### config.mk
export PLATFORM = asap7
export DESIGN_NAME = mux_sel_arbiter_flat
export DESIGN_NICKNAME = d
export VERILOG_FILES = /design/src/rtl/mux_sel_arbiter_if.sv /design/src/rtl/mux_sel_arbiter.sv /design/src/flat_wrapper.sv
export SDC_FILE = /design/constraint.sdc
export NUM_CORES = 1
export LEC_CHECK = 0
export ABC_AREA = 1
export BUFFER_PORTS_ARGS = -buffer_cell BUFx4_ASAP7_75t_R
export CORE_ASPECT_RATIO = 1.5
export CORE_MARGIN = 2
export CORE_UTILIZATION = 45
export CORNER = WC
export DETAILED_ROUTE_END_ITERATION = 10
export PLACE_DENSITY = 0.72
export SYNTH_ARGS = -nofsm -noshare
export SYNTH_HDL_FRONTEND = slang
export SYNTH_SLANG_ARGS = --single-unit
### constraint.sdc
# times in ps, capacitances in fF
create_clock -name i_clk -period 480 [get_ports i_clk]
set_input_delay 72 -clock i_clk [delete_from_list [all_inputs] [get_ports i_clk]]
set_output_delay 72 -clock i_clk [all_outputs]
set_load 1 [all_outputs]
### src/rtl/mux_sel_arbiter_if.sv
// mux_sel_arbiter_if: request/done inputs and grant/select/busy outputs of the two-way arbiter
interface mux_sel_arbiter_if;
  logic i_req_a, i_req_b, i_done, o_gnt_a, o_gnt_b, o_sel, o_busy;
  modport master(output i_req_a, i_req_b, i_done, input o_gnt_a, o_gnt_b, o_sel, o_busy);
  modport slave(input i_req_a, i_req_b, i_done, output o_gnt_a, o_gnt_b, o_sel, o_busy);
endinterface

### src/rtl/mux_sel_arbiter.sv
// mux_sel_arbiter: two-requester path arbiter (i_clk, async i_rst, bus: req_a/req_b/done in, gnt_a/gnt_b/sel/busy out)
module mux_sel_arbiter #(
  parameter int HOLD_MAX = 4
) (
  input logic i_clk,
  input logic i_rst,
  mux_sel_arbiter_if.slave bus
);
  typedef enum logic [1:0] {IDLE, OWN_A, OWN_B, SWITCH} state_t;
  state_t state, nxt;
  logic [7:0] cnt;
  logic mine, other, rel, full, last_a;
  // o_sel only moves on OWN entry, so it doubles as the last-granted pointer
  assign last_a = bus.o_sel;
  always_comb begin
    mine = state == OWN_A ? bus.i_req_a : bus.i_req_b;
    other = state == OWN_A ? bus.i_req_b : bus.i_req_a;
    rel = bus.i_done || !mine;
    full = cnt == 8'(HOLD_MAX - 1);
    nxt = state;
    case (state)
      IDLE: nxt = bus.i_req_a && bus.i_req_b ? (last_a ? OWN_B : OWN_A) :
                  bus.i_req_a ? OWN_A : bus.i_req_b ? OWN_B : IDLE;
      OWN_A, OWN_B: nxt = (rel || full) && other ? SWITCH : rel ? IDLE : state;
      SWITCH: nxt = last_a ? (bus.i_req_b ? OWN_B : IDLE) : (bus.i_req_a ? OWN_A : IDLE);
      default: nxt = IDLE;
    endcase
  end
  always_ff @(posedge i_clk or posedge i_rst) begin
    if (i_rst) begin
      state <= IDLE;
      cnt <= '0;
      bus.o_gnt_a <= 1'b0;
      bus.o_gnt_b <= 1'b0;
      bus.o_sel <= 1'b0;
      bus.o_busy <= 1'b0;
    end else begin
      state <= nxt;
      cnt <= nxt != state ? '0 : full ? cnt : cnt + 8'd1;
      bus.o_gnt_a <= nxt == OWN_A;
      bus.o_gnt_b <= nxt == OWN_B;
      bus.o_sel <= nxt == OWN_A ? 1'b1 : nxt == OWN_B ? 1'b0 : bus.o_sel;
      bus.o_busy <= nxt != IDLE;
    end
  end
  always_ff @(posedge i_clk) begin
    if (!i_rst) begin
      assert (!(bus.o_gnt_a && bus.o_gnt_b)) else $error("grants not exclusive");
      assert (!(bus.o_gnt_a && !bus.o_sel) && !(bus.o_gnt_b && bus.o_sel)) else $error("sel/grant mismatch");
      assert (!$isunknown(bus.o_sel)) else $error("sel unknown");
    end
  end
endmodule

### src/flat_wrapper.sv
// flat-port wrapper written by rule: the top's interface ports become plain ports
module mux_sel_arbiter_flat 
#(
  parameter int HOLD_MAX = 4
)
  (i_clk, i_rst, bus_i_req_a, bus_i_req_b, bus_i_done, bus_o_gnt_a, bus_o_gnt_b, bus_o_sel, bus_o_busy);
  mux_sel_arbiter_if bus_i ();
  input logic i_clk;
  input logic i_rst;
  input wire logic [$bits(bus_i.i_req_a)-1:0] bus_i_req_a;
  input wire logic [$bits(bus_i.i_req_b)-1:0] bus_i_req_b;
  input wire logic [$bits(bus_i.i_done)-1:0] bus_i_done;
  output wire logic [$bits(bus_i.o_gnt_a)-1:0] bus_o_gnt_a;
  output wire logic [$bits(bus_i.o_gnt_b)-1:0] bus_o_gnt_b;
  output wire logic [$bits(bus_i.o_sel)-1:0] bus_o_sel;
  output wire logic [$bits(bus_i.o_busy)-1:0] bus_o_busy;
  assign bus_i.i_req_a = bus_i_req_a;
  assign bus_i.i_req_b = bus_i_req_b;
  assign bus_i.i_done = bus_i_done;
  assign bus_o_gnt_a = bus_i.o_gnt_a;
  assign bus_o_gnt_b = bus_i.o_gnt_b;
  assign bus_o_sel = bus_i.o_sel;
  assign bus_o_busy = bus_i.o_busy;
  mux_sel_arbiter #(.HOLD_MAX(HOLD_MAX)) u_core (.i_clk(i_clk), .i_rst(i_rst), .bus(bus_i));
endmodule
Word-level counts from Yosys, hierarchy flattened
Index checks and enable logic that the tools add are counted.
{ "word_totals": {"mem_bits_ro": 0, "ram_bits": 0, "ff_bits": 14, "wordCells": 39, "in_bits": 5, "out_inout_bits": 4, "latch_bits": 0, "mem_count": 0} }
{ "classes": {"n_reduce_logical": 9, "n_div": 0, "order_cmp": 0, "mux": 15, "n_mul": 0, "add_sub_neg": 1, "shift": 0, "n_bitwise": 0, "eq_ne": 8} }
{ "ops": {"columns": ["operator", "n"], "rows": [
  ["two-way mux 8 bit", 2],
  ["two-way mux 2 bit", 7],
  ["adder 8 x 1 -> 8 bit, second input constant", 1],
  ["== test 8 x 2 -> 1 bit, second input constant", 1],
  ["== test 2 bit, second input constant", 3],
  ["one-hot mux 2 bit (3 select lines)", 1],
  ["two-way mux 1 bit", 5],
  ["== test 2 x 1 -> 1 bit, second input constant", 2],
  ["nonzero test 2 bit", 2],
  ["logical AND 1 bit", 2],
  ["zero test 2 bit", 1],
  ["logical OR 1 bit", 2],
  ["inequality test 2 bit", 1],
  ["inequality test 2 bit, second input constant", 1],
  ["OR reduction 2 bit", 1],
  ["zero test 1 bit", 1]
]} }

Depth between registers and ports, before layout
Gate-level depths: netlist (run 1).
{ "logic_depth": {"word_depth": 11, "ltp_mapped": 11, "ltp_nobuf": 10} }

Worst setup path after synthesis (run 1)
Ideal clock, no wire load.
{ "synth_timing": {"kind": "reg-to-reg", "start": "register u_core.state[0]", "end": "register u_core.cnt[0]", "setup_ps": 39.2, "path_buffers": 1, "slack_ps": 80.6, "required_ps": 440.8, "t_arrival_ps": 360.3, "period_less_slack_ps": 399.4, "path_stages_with_launch": 10, "cell_sequence": "DFFASRHQNx1 -> BUFx12f -> INVx6 -> NAND3x1 -> AOI21x1 -> AOI21x1 -> OAI21x1 -> NAND2x2 -> XOR2x2 -> NOR3x1"} }
{ "synth_via": {"elab_chain_cells": 10, "elab_cells_between_ends": 17, "classes_between": "eq/ne (5); mux (6); reduce/logical (6)"} }
{ "synth_rtl": {"columns": ["element", "line", "source"], "rows": [
  ["start: declaration", "mux_sel_arbiter.sv:10", "state_t state, nxt;"],
  ["start signal: assignment", "mux_sel_arbiter.sv:38", "state <= nxt;"],
  ["== test 2 x 1 -> 1 bit", "mux_sel_arbiter.sv:16, mux_sel_arbiter.sv:17, mux_sel_arbiter.sv:21", null],
  ["two-way mux 1 bit", "mux_sel_arbiter.sv:16", "mine = state == OWN_A ? bus.i_req_a : bus.i_req_b;"],
  ["zero test 1 bit", "mux_sel_arbiter.sv:18", "rel = bus.i_done || !mine;"],
  ["logical OR 1 bit", "mux_sel_arbiter.sv:18", null],
  ["logical OR 1 bit", "mux_sel_arbiter.sv:24", "OWN_A, OWN_B: nxt = (rel || full) && other ? SWITCH : rel ? IDLE : state;"],
  ["logical AND 1 bit", "mux_sel_arbiter.sv:24", null],
  ["two-way mux 2 bit", "mux_sel_arbiter.sv:24", null],
  ["one-hot mux 2 bit (3 select lines) *", "mux_sel_arbiter.sv:21", "case (state)"],
  ["via u_core.nxt[1]", "mux_sel_arbiter.sv:10", null],
  ["inequality test 2 bit *", "mux_sel_arbiter.sv:39", "cnt <= nxt != state ? '0 : full ? cnt : cnt + 8'd1;"],
  ["inequality test 2 bit (no line) / two-way mux 8 bit (equally long branches)", null, null],
  ["end signal: assignment", "mux_sel_arbiter.sv:39", null],
  ["end: declaration", "mux_sel_arbiter.sv:11", "logic [7:0] cnt;"]
]} }
The timed path passes the listed nets; every way through them passes the cells marked *.
A chain may end at the register's enable or synchronous reset.

Final worst setup path (run 1)
{ "layout_timing": {"start": "register u_core.state[1]", "end": "register u_core.cnt[3]"} }
Same word-level chain as after synthesis.

==> results of run 1 <==
kinds of logic after synthesis:
logic type	Yosys count	share of synthesized area (%)
AOI/OAI and AO/OA	13	10.2
xor gates and xnor gates	7	7.98
adders and majority gates	1	0.933
buffers and inverters	25	11.9
DFF	14	37.7
other	1	0.311
and+or+nand+nor	40	31.0
registers in the layout (all words and copies together) (netlist names):
register and cells:
u_core.bus.o_sel 1, u_core.bus.o_busy 1, u_core.state 2, u_core.cnt 8, u_core.bus.o_gnt_a 1, u_core.bus.o_gnt_b 1
metrics by stage:
stage / util [%] / setup WS, ps / cells / total power, uW
5_1_grt: 57.5 / 16.6 / 173 / 158
4_1_cts: 57.5 / 31.9 / 173 / 152
6_report: 57.5 / 32.1 / 173 / 151
3_3_place_gp: 56.8 / 47.9 / 170 / 137
2_1_floorplan: - / 80.6 / 114 / 130
3_5_place_dp: 56.8 / 37.1 / 170 / 139
power by group through the flow:
stage / combinational, uW / sequential (uW) / clock (uW)
finish: 101 / 37.3 / 13.0
global route: 107 / 37.7 / 13.9
detailed placement: 101 / 38.0 / 0
global placement: 99.5 / 37.7 / 0
floorplan: 94.0 / 36.2 / 0
CTS: 101 / 37.3 / 13.0
per-layer routing:
metal / up-vias / wire length [um]
M2: 469 / 78
M3: 22 / 123
M5: 0 / 5
M4: 8 / 9
M7: - / 0
M6: 0 / 0
M1: 339 / -
final cells by class:
type                    count  share of cell area, %
well taps                  48                   8.38
clock buffers               3                   1.31
multi-input cells          61                   42.1
tie cells                  14                   3.66
flip-flops and latches     14                   31.8
inverters                  23                   6.89
repair buffers             10                   5.85
synthesized netlist by cell type, types with 3 or more instances:
library cell  instances  share of area (%)
AND2x2                4                2.5
NAND2x1              14                8.7
NOR2x1                7                4.4
AOI21x1               5                4.1
XOR2x2                5                5.7
INVx2                 3                1.2
DFFASRHQNx1          14                 38
INVx1                18                5.6
NOR3x1                8                9.1
OAI21x1               4                3.3
worst paths after layout:
path,from,end,cells past startpoint
max in group asynchronous,i_rst,u_core.bus.o_gnt_a,2
hold / removal,i_rst,u_core.cnt[1],2
setup reg to reg,u_core.state[1],u_core.cnt[3],8
setup / recovery,u_core.state[1],u_core.cnt[3],8
min in group i_clk,bus_i_req_b,u_core.state[1],4
hold reg to reg,u_core.cnt[0],u_core.cnt[1],2
==> results.md, run 1 <==
* Status: finished clean
* M3 GRT Util at 6.84%
* Minimum clock period at 448 ps
* Fin Hold WS at 61.6 ps
* Core area at 29.0 um^2
* Worst-path cell chain: NAND2x1 > INVx2 > AOI21x1 > AOI21x1 > OAI21x1 > NAND2x2 > XOR2x2 > NOR3x1
* Worst setup EP type: register
* Final Hold Viols at 0
* Crit path DAT at 478 ps
* First-iteration detailed-routing DRC count at 29
* Die area at 92.9 um^2
* Placed wire-length estimate at 184 um
* Commonest non-fill, non-tap cell in the layout: INVx1
* Clock-pin transition on the worst setup and hold timing paths at 37 ps
* Worst slew margin at 42.7%
* Share of post-route cells with drive strength above 1 at 27.2%
* Pwr/cell area at 9030 mW/mm^2
* Top_reg_cell synth: DFFASRHQNx1
* Largest net degree at the start of global routing at 15
* Htree depth at 1
* Postcts setup bufs at 0
* Via density at 4.84
* Clock share of power at 8.6%
* Critical path class: reg2reg
* Critical path launch point type: register
* DRT Pass-1 Iters at 2
* CTS resizes at 0
* CTS Root Cell: BUFx2
* Starting density of the core at 48.4%
* Vias at 838
* Unrepaired setup endpoints after global routing: false
* Setup_tns at 0 ps
* Number of global-route vias before repair at 861
* M4 Resource Use GR at 0.851%
* Detail Route Antenna Nets at 0
* DP Area at 16.5 um^2
* Period Utilization, post-route at 93.3%
* Hold WC Path Type: in2async
* Worst Tran Pin Value at 183 ps
* Async SR Flop Fraction at 100%
* Max incr delay on CP at 145 ps
* GR M2 Demand/Resource at 5.90%
* Internal power at 73.0 uW
* RD Place Congestion at 0.503
* Synth Instances at 101
* Buf/Inv on CP at 1
* Sw Pwr at 77.7 uW
* Slowest cell on crit path: DFFASRHQNx1
* First-pass GRT wire length at 380 um
* Distinct cells, synth at 23
* Area grow syn2layout at 18.8%
* IO Count at 9
* Final Cell Area at 16.7 um^2
* Final setup viols at 0
* Seq pwr share at 24.7%
* Max IR drop VDD at 3460 uV
* Static Leak at 0.147 uW
* Worst EP required at 510 ps
* Yosys warning count at 1
* Routed len/inst at 1.25 um
* CTS Hold Buffers Added at 0
* Number of port buffers at 8
* Worst skew pair latency at 62 ps
* Most frequent cells in the layout: INVx1 (18), NAND2x1 (14), DFFASRHQNx1 (14), TIEHIx1 (14)
* Sequential fraction of the synthesis area at 37.7%
* Max Buffers Root-to-Sink at 2
* Antenna fix cells at 0
* Crit Path Max Fanout at 8
* Die X-Extent at 8.57 um
* FF-to-FF setup slack at 32 ps
* TritonCTS clock tree: built
* Most used cell along the critical path: AOI21x1
* Skew final at 4.85 ps
* Max-slew violations at 0
* Nets at 132
* Die height at 10.8 um
* Fillers at 162
* Syn Std Cell Area at 14.1 um^2
* GRT Residual Overflow at 0
* Mean Syn Cell Area at 0.139 um^2
* GRT busiest layer: M3
* GRT Resource Usage Total at 3.10%
* Sequential Area at 5.31 um^2
* Fmax at 2.23 GHz
* Area of the multi-input gates at 7.04 um^2
* CP top delay family: flip-flops
* Residual DRC count at 0
* CTS sink count at 14
* CTS buffer count at 3
* WL final at 216 um
* Post-synthesis register bit count at 14
* Logic pwr share at 66.6%
* Max cap viols at 0
* Switching part of the total at 51.5%
* Row Count at 24
(Power assumes the default switching activity.)
==> run 2: changes to the inputs <==
--- a/config.mk
+++ b/config.mk
@@ -12,7 +12,7 @@
 export CORE_UTILIZATION = 45
 export CORNER = WC
 export DETAILED_ROUTE_END_ITERATION = 10
-export PLACE_DENSITY = 0.72
+export PLACE_DENSITY = 0.74
 export SYNTH_ARGS = -nofsm -noshare
 export SYNTH_HDL_FRONTEND = slang
 export SYNTH_SLANG_ARGS = --single-unit
==> constraint.sdc (replaced) <==
# times in ps, capacitances in fF
create_clock -name i_clk -period 390 [get_ports i_clk]
set_input_delay 58.5 -clock i_clk [delete_from_list [all_inputs] [get_ports i_clk]]
set_output_delay 58.5 -clock i_clk [all_outputs]
set_load 1 [all_outputs]
==> results.md, run 2 (same netlist as run 1, synthesis figures left out) <==
* Post-place setup slack at -12.8 ps (was 37.1 ps)
* Hold WC Path Type: in2async (unchanged)
* Minimum clock period at 409 ps (was 448 ps)
* Skew final at 4.64 ps (was 4.85 ps)
* Util after Layout at 64.8% (was 57.5%)
* Antenna fix cells at 0 (unchanged)
* Most frequent cells in the layout: BUFx2 (21), INVx1 (16), NAND2x1 (14), DFFASRHQNx1 (14), TIEHIx1 (14) (was INVx1 (18), NAND2x1 (14), DFFASRHQNx1 (14), TIEHIx1 (14))
* Row Count at 24 (unchanged)
* Failing checks: setup timing
* GRT Residual Overflow at 0 (unchanged)
* Final setup viols at 10 (was 0)
* Worst-path cell chain: BUFx6f > INVx3 > OAI21x1 > AOI21x1 > AOI21x1 > OAI21x1 > NAND2x2 > XOR2x2 > NOR3x1 (was NAND2x1 > INVx2 > AOI21x1 > AOI21x1 > OAI21x1 > NAND2x2 > XOR2x2 > NOR3x1)
* Htree depth at 1 (unchanged)
* Worst setup EP type: register (unchanged)
* Nets at 153 (was 132)
* CTS sink count at 14 (unchanged)
* Placed wire-length estimate at 177 um (was 184 um)
* Period Utilization, post-route at 105% (was 93.3%)
* Final Cell Area at 18.8 um^2 (was 16.7 um^2)
* WL final at 217 um (was 216 um)
* Critical path launch point type: register (unchanged)
* Internal power at 120 uW (was 73.0 uW)
* RD Place Congestion at 0.520 (was 0.503)
* Die area at 92.9 um^2 (unchanged)
* Fin Hold WS at 47.9 ps (was 61.6 ps)
* First-iteration detailed-routing DRC count at 20 (was 29)
* Core area at 29.0 um^2 (unchanged)
* Worst EP required at 420 ps (was 510 ps)
* Origin of the critical flop-to-flop path: u_core.state[1] (unchanged)
* Fin worst setup slack at -19.0 ps (was 32.1 ps)
* Status: finished, violations left (was finished clean)
* Switching part of the total at 46.6% (was 51.5%)
* DRT Pass-1 Iters at 2 (unchanged)
* Largest net degree at the start of global routing at 15 (unchanged)
* Biggest register: u_core.cnt (unchanged)
* Max IR drop VDD at 5180 uV (was 3460 uV)
* Max cap viols at 0 (unchanged)
* Die height at 10.8 um (unchanged)
* Commonest non-fill, non-tap cell in the layout: BUFx2 (was INVx1)
* DP Area at 17.7 um^2 (was 16.5 um^2)
* Max-slew violations at 0 (unchanged)
* Slowest cell on crit path: DFFASRHQNx1 (unchanged)
* Number of global-route vias before repair at 888 (was 861)
* Final Hold Viols at 0 (unchanged)
* Worst Tran Pin Value at 184 ps (was 183 ps)
* DRT M2 WL at 79 um (was 78 um)
* Worst slew margin at 42.5% (was 42.7%)
* Max incr delay on CP at 99 ps (was 145 ps)
* Starting density of the core at 48.4% (unchanged)
* Area grow syn2layout at 33.8% (was 18.8%)
* Vias at 918 (was 838)
* CTS Root Cell: BUFx2 (unchanged)
* Unrepaired setup endpoints after global routing: true (was false)
* Die X-Extent at 8.57 um (unchanged)
* Max Buffers Root-to-Sink at 2 (unchanged)
* First-pass GRT wire length at 374 um (was 380 um)
* Power, Total at 224 uW (was 151 uW)
* M3 wire length at 122 um (was 123 um)
* Crit Path Max Fanout at 8 (unchanged)
* CTS buffer count at 3 (unchanged)
* Sw Pwr at 105 uW (was 77.7 uW)
* Static Leak at 0.189 uW (was 0.147 uW)
* Pwr/cell area at 11900 mW/mm^2 (was 9030 mW/mm^2)
* TritonCTS clock tree: built (unchanged)
* Largest regs: u_core.cnt (8), u_core.state (2) (unchanged)
* Fillers at 163 (was 162)
* Clock share of power at 10.2% (was 8.6%)
* Worst skew pair latency at 62 ps (about the same)
* Crit path DAT at 438 ps (was 478 ps)
* Critical path class: reg2reg (unchanged)
* IO Count at 9 (unchanged)
* Seq pwr share at 19.1% (was 24.7%)
* Logic pwr share at 70.7% (was 66.6%)
* Number of port buffers at 8 (unchanged)
* Max reg flops at 8 (unchanged)
* Critical Path Start: u_core.state[1] (unchanged)
* M4 WL at 8 um (was 9 um)
* Detail Route Antenna Nets at 0 (unchanged)
* CTS Hold Buffers Added at 0 (unchanged)
* Share of post-route cells with drive strength above 1 at 40.1% (was 27.2%)
* Fmax at 2.45 GHz (was 2.23 GHz)
* Via density at 4.71 (was 4.84)
* Clock-pin transition on the worst setup and hold timing paths at 37 ps (about the same)
* Residual DRC count at 0 (unchanged)
* Routed len/inst at 1.11 um (was 1.25 um)
* GRT Resource Usage Total at 3.01% (was 3.10%)
## run 2: final cells by class
class | count | area (um^2) | area share [%]
Multi-Input combinational cell | 61 | 7.10 | 37.7
Sequential cell | 14 | 5.31 | 28.2
Timing Repair Buffer | 31 | 2.80 | 14.9
Tap cell | 48 | 1.40 | 7.44
Inverter | 23 | 1.21 | 6.43
Tie cell | 14 | 0.612 | 3.25
Clock buffer | 4 | 0.394 | 2.09
## run 2: through the flow
stage               setup TNS (ps)  std cells
finish                        -146        195
global route                  -295        195
CTS                           -129        193
detailed placement           -97.4        185
global placement             -39.4        185
floorplan                    -72.5        114
## run 2: routing by layer
metal / vias to the layer above / share of wire, % / GRT usage, %
M4: 8 / 3.7 / 0.723
M5: 0 / 2.8 / 1.28
M3: 24 / 56 / 6.81
M6: 0 / 0 / 0
M2: 504 / 36 / 5.56
M7: - / 0 / 0
M1: 382 / - / -
## run 2: critical path: cells and delay by family (launching register included)
family                    cells  cell delay [ps]
AOI/OAI and AO/OA             4              103
DFF                           1               99
xor gates and xnor gates      1               72
buffers and inverters         2               55
and+or+nand+nor               2               44
## run 2: final timing paths
check / endpoint / slack, ps / cells after the start
max: u_core.cnt[6] / -19 / 9
min: u_core.cnt[5] / 48 / 2
max reg2reg: u_core.cnt[6] / -19 / 9
min reg2reg: u_core.cnt[1] / 118 / 2
max in group asynchronous: u_core.cnt[2] / 301 / 2
min in group i_clk: u_core.state[0] / 95 / 4
## run 2: repair_timing
item                       CTS  global route
pin swaps                    2             1
setup endpoints to repair    9            11
gates resized for setup      1             9
setup buffers                4             2
## run 2: power groups by stage
stage               Sequential (uW)  Combinational, uW  Clock [uW]
finish                         42.8                159        23.0
global route                   43.4                166        24.3
CTS                            42.9                144        23.4
detailed placement             43.7                138           0
global placement               43.3                136           0
floorplan                      44.5                116           0
==> run 3: changes to the inputs <==
--- a/config.mk
+++ b/config.mk
@@ -13,6 +13,7 @@
 export CORNER = WC
 export DETAILED_ROUTE_END_ITERATION = 10
 export PLACE_DENSITY = 0.74
+export RECOVER_POWER = 100
 export SYNTH_ARGS = -nofsm -noshare
 export SYNTH_HDL_FRONTEND = slang
 export SYNTH_SLANG_ARGS = --single-unit
==> results.md, run 3 (same netlist as run 1, synthesis figures left out) <==
* Vias at 918 (unchanged)
* Max reg flops at 8 (unchanged)
* Critical Path Start: u_core.state[1] (unchanged)
* Residual DRC count at 0 (unchanged)
* Sequential Area at 5.31 um^2 (unchanged)
* Max-slew violations at 0 (unchanged)
* Final setup viols at 10 (unchanged)
* Worst EP required at 420 ps (about the same)
* Largest net degree at the start of global routing at 15 (unchanged)
* Routed len/inst at 1.11 um (unchanged)
* GRT Resource Usage Total at 3.01% (unchanged)
* Share of post-route cells with drive strength above 1 at 39.5% (was 40.1%)
* Final Hold Viols at 0 (unchanged)
* Pwr/cell area at 11900 mW/mm^2 (about the same)
* First-pass GRT wire length at 374 um (unchanged)
* Largest regs: u_core.cnt (8), u_core.state (2) (unchanged)
* Max Buffers Root-to-Sink at 2 (unchanged)
* Via density at 4.71 (unchanged)
* Clock-pin transition on the worst setup and hold timing paths at 37 ps (about the same)
* Crit Path Max Fanout at 8 (unchanged)
* Starting density of the core at 48.4% (unchanged)
* Number of port buffers at 8 (unchanged)
* IO Count at 9 (unchanged)
* Final Cell Area at 18.8 um^2 (about the same)
* Worst setup EP type: register (unchanged)
* RD Place Congestion at 0.520 (unchanged)
* Area of the multi-input gates at 7.10 um^2 (unchanged)
* DRT Pass-1 Iters at 2 (unchanged)
* Fmax at 2.45 GHz (about the same)
* Commonest non-fill, non-tap cell in the layout: BUFx2 (unchanged)
* Worst slew margin at 42.5% (unchanged)
* Die height at 10.8 um (unchanged)
* CTS Root Cell: BUFx2 (unchanged)
* Core area at 29.0 um^2 (unchanged)
* Failing checks: setup timing (unchanged)
* Detail Route Antenna Nets at 0 (unchanged)
* DP Area at 17.7 um^2 (unchanged)
* Row Count at 24 (unchanged)
* Crit path DAT at 438 ps (about the same)
* Max IR drop VDD at 5180 uV (about the same)
* FF-to-FF setup slack at -19 ps (about the same)
* Number of global-route vias before repair at 888 (unchanged)
* Fin Hold WS at 47.9 ps (unchanged)
* Status: finished, violations left (unchanged)
* Critical path class: reg2reg (unchanged)
* Skew final at 4.64 ps (unchanged)
* First-iteration detailed-routing DRC count at 20 (unchanged)
* Unrepaired setup endpoints after global routing: true (unchanged)
* Placed wire-length estimate at 177 um (unchanged)
* Minimum clock period at 409 ps (about the same)
* Fillers at 161 (was 163)
* Max cap viols at 0 (unchanged)
* Period Utilization, post-route at 105% (about the same)
* Static Leak at 0.189 uW (about the same)
* Die area at 92.9 um^2 (unchanged)
* Fin worst setup slack at -19.0 ps (about the same)
* CTS sink count at 14 (unchanged)
* Nets at 153 (unchanged)
* Biggest register: u_core.cnt (unchanged)
* Hold WC Path Type: in2async (unchanged)
* Area grow syn2layout at 33.7% (was 33.8%)
* TritonCTS clock tree: built (unchanged)
* Origin of the critical flop-to-flop path: u_core.state[1] (unchanged)
* Antenna fix cells at 0 (unchanged)
* CTS buffer count at 3 (unchanged)
* Most frequent cells in the layout: BUFx2 (21), INVx1 (17), NAND2x1 (14), DFFASRHQNx1 (14), TIEHIx1 (14) (was BUFx2 (21), INVx1 (16), NAND2x1 (14), DFFASRHQNx1 (14), TIEHIx1 (14))
* Critical path launch point type: register (unchanged)
* Worst skew pair latency at 62 ps (about the same)
* GRT Residual Overflow at 0 (unchanged)
* Htree depth at 1 (unchanged)
* WL final at 217 um (unchanged)
* Worst Tran Pin Value at 184 ps (unchanged)
* Die X-Extent at 8.57 um (unchanged)
-- run 3: final timing paths --
check,end,cells past startpoint
max in group asynchronous,u_core.cnt[2],2
max,u_core.cnt[6],9
min,u_core.cnt[5],2
min in group i_clk,u_core.state[0],4
max reg2reg,u_core.cnt[6],9
min reg2reg,u_core.cnt[1],2
-- run 3: critical path, cell delays in order (launching register included) --
cell and delay, ps:
DFFASRHQNx1 99, BUFx6f 41, INVx3 14, OAI21x1 15
AOI21x1 28, AOI21x1 29, OAI21x1 31, NAND2x2 19
XOR2x2 72, NOR3x1 26
-- run 3: layout make-up --
type / instances / share of cell area (%)
inverter: 23 / 6.36
clock buffer: 4 / 2.09
timing repair buffer: 31 / 14.9
sequential: 14 / 28.2
tap: 48 / 7.44
multi-input combinational: 61 / 37.8
tie: 14 / 3.26
-- run 3: layer usage --
metal	wire (um)	part of all wire, %	track usage (%)	vias to the layer above
M1	-	-	-	382
M2	79	36	5.56	504
M3	122	56	6.81	24
M4	8	3.7	0.723	8
M5	6	2.8	1.28	0
M6	0	0	0	0
M7	0	0	0	-
-- run 3: power by group --
part	total, uW	switching, uW	leakage (uW)	internal (uW)
Sequential	42.6	3.48	0.0288	39.1
Clock	23.0	10.1	0.00613	12.9
Combinational	158	90.7	0.154	67.6
Total	224	104	0.189	120
-- run 3: repair_timing --
action | 4_1_cts | 5_1_grt
setup endpoints to repair | 9 | 11
hold buffers | 0 | 0
gates resized for setup | 1 | 9
setup buffers | 4 | 2
pin swaps | 2 | 1
-- run 3: stage by stage --
stage               total power (uW)  cells  worst slack, ps  TNS, ps  utilization, %
floorplan                        160    114            -9.06    -72.5               -
global placement                 179    185            -6.73    -39.4            61.0
detailed placement               181    185            -12.8    -97.4            61.0
CTS                              210    193            -17.7     -129            63.4
global route                     233    195            -33.4     -295            64.8
finish                           224    195            -19.0     -146            64.8
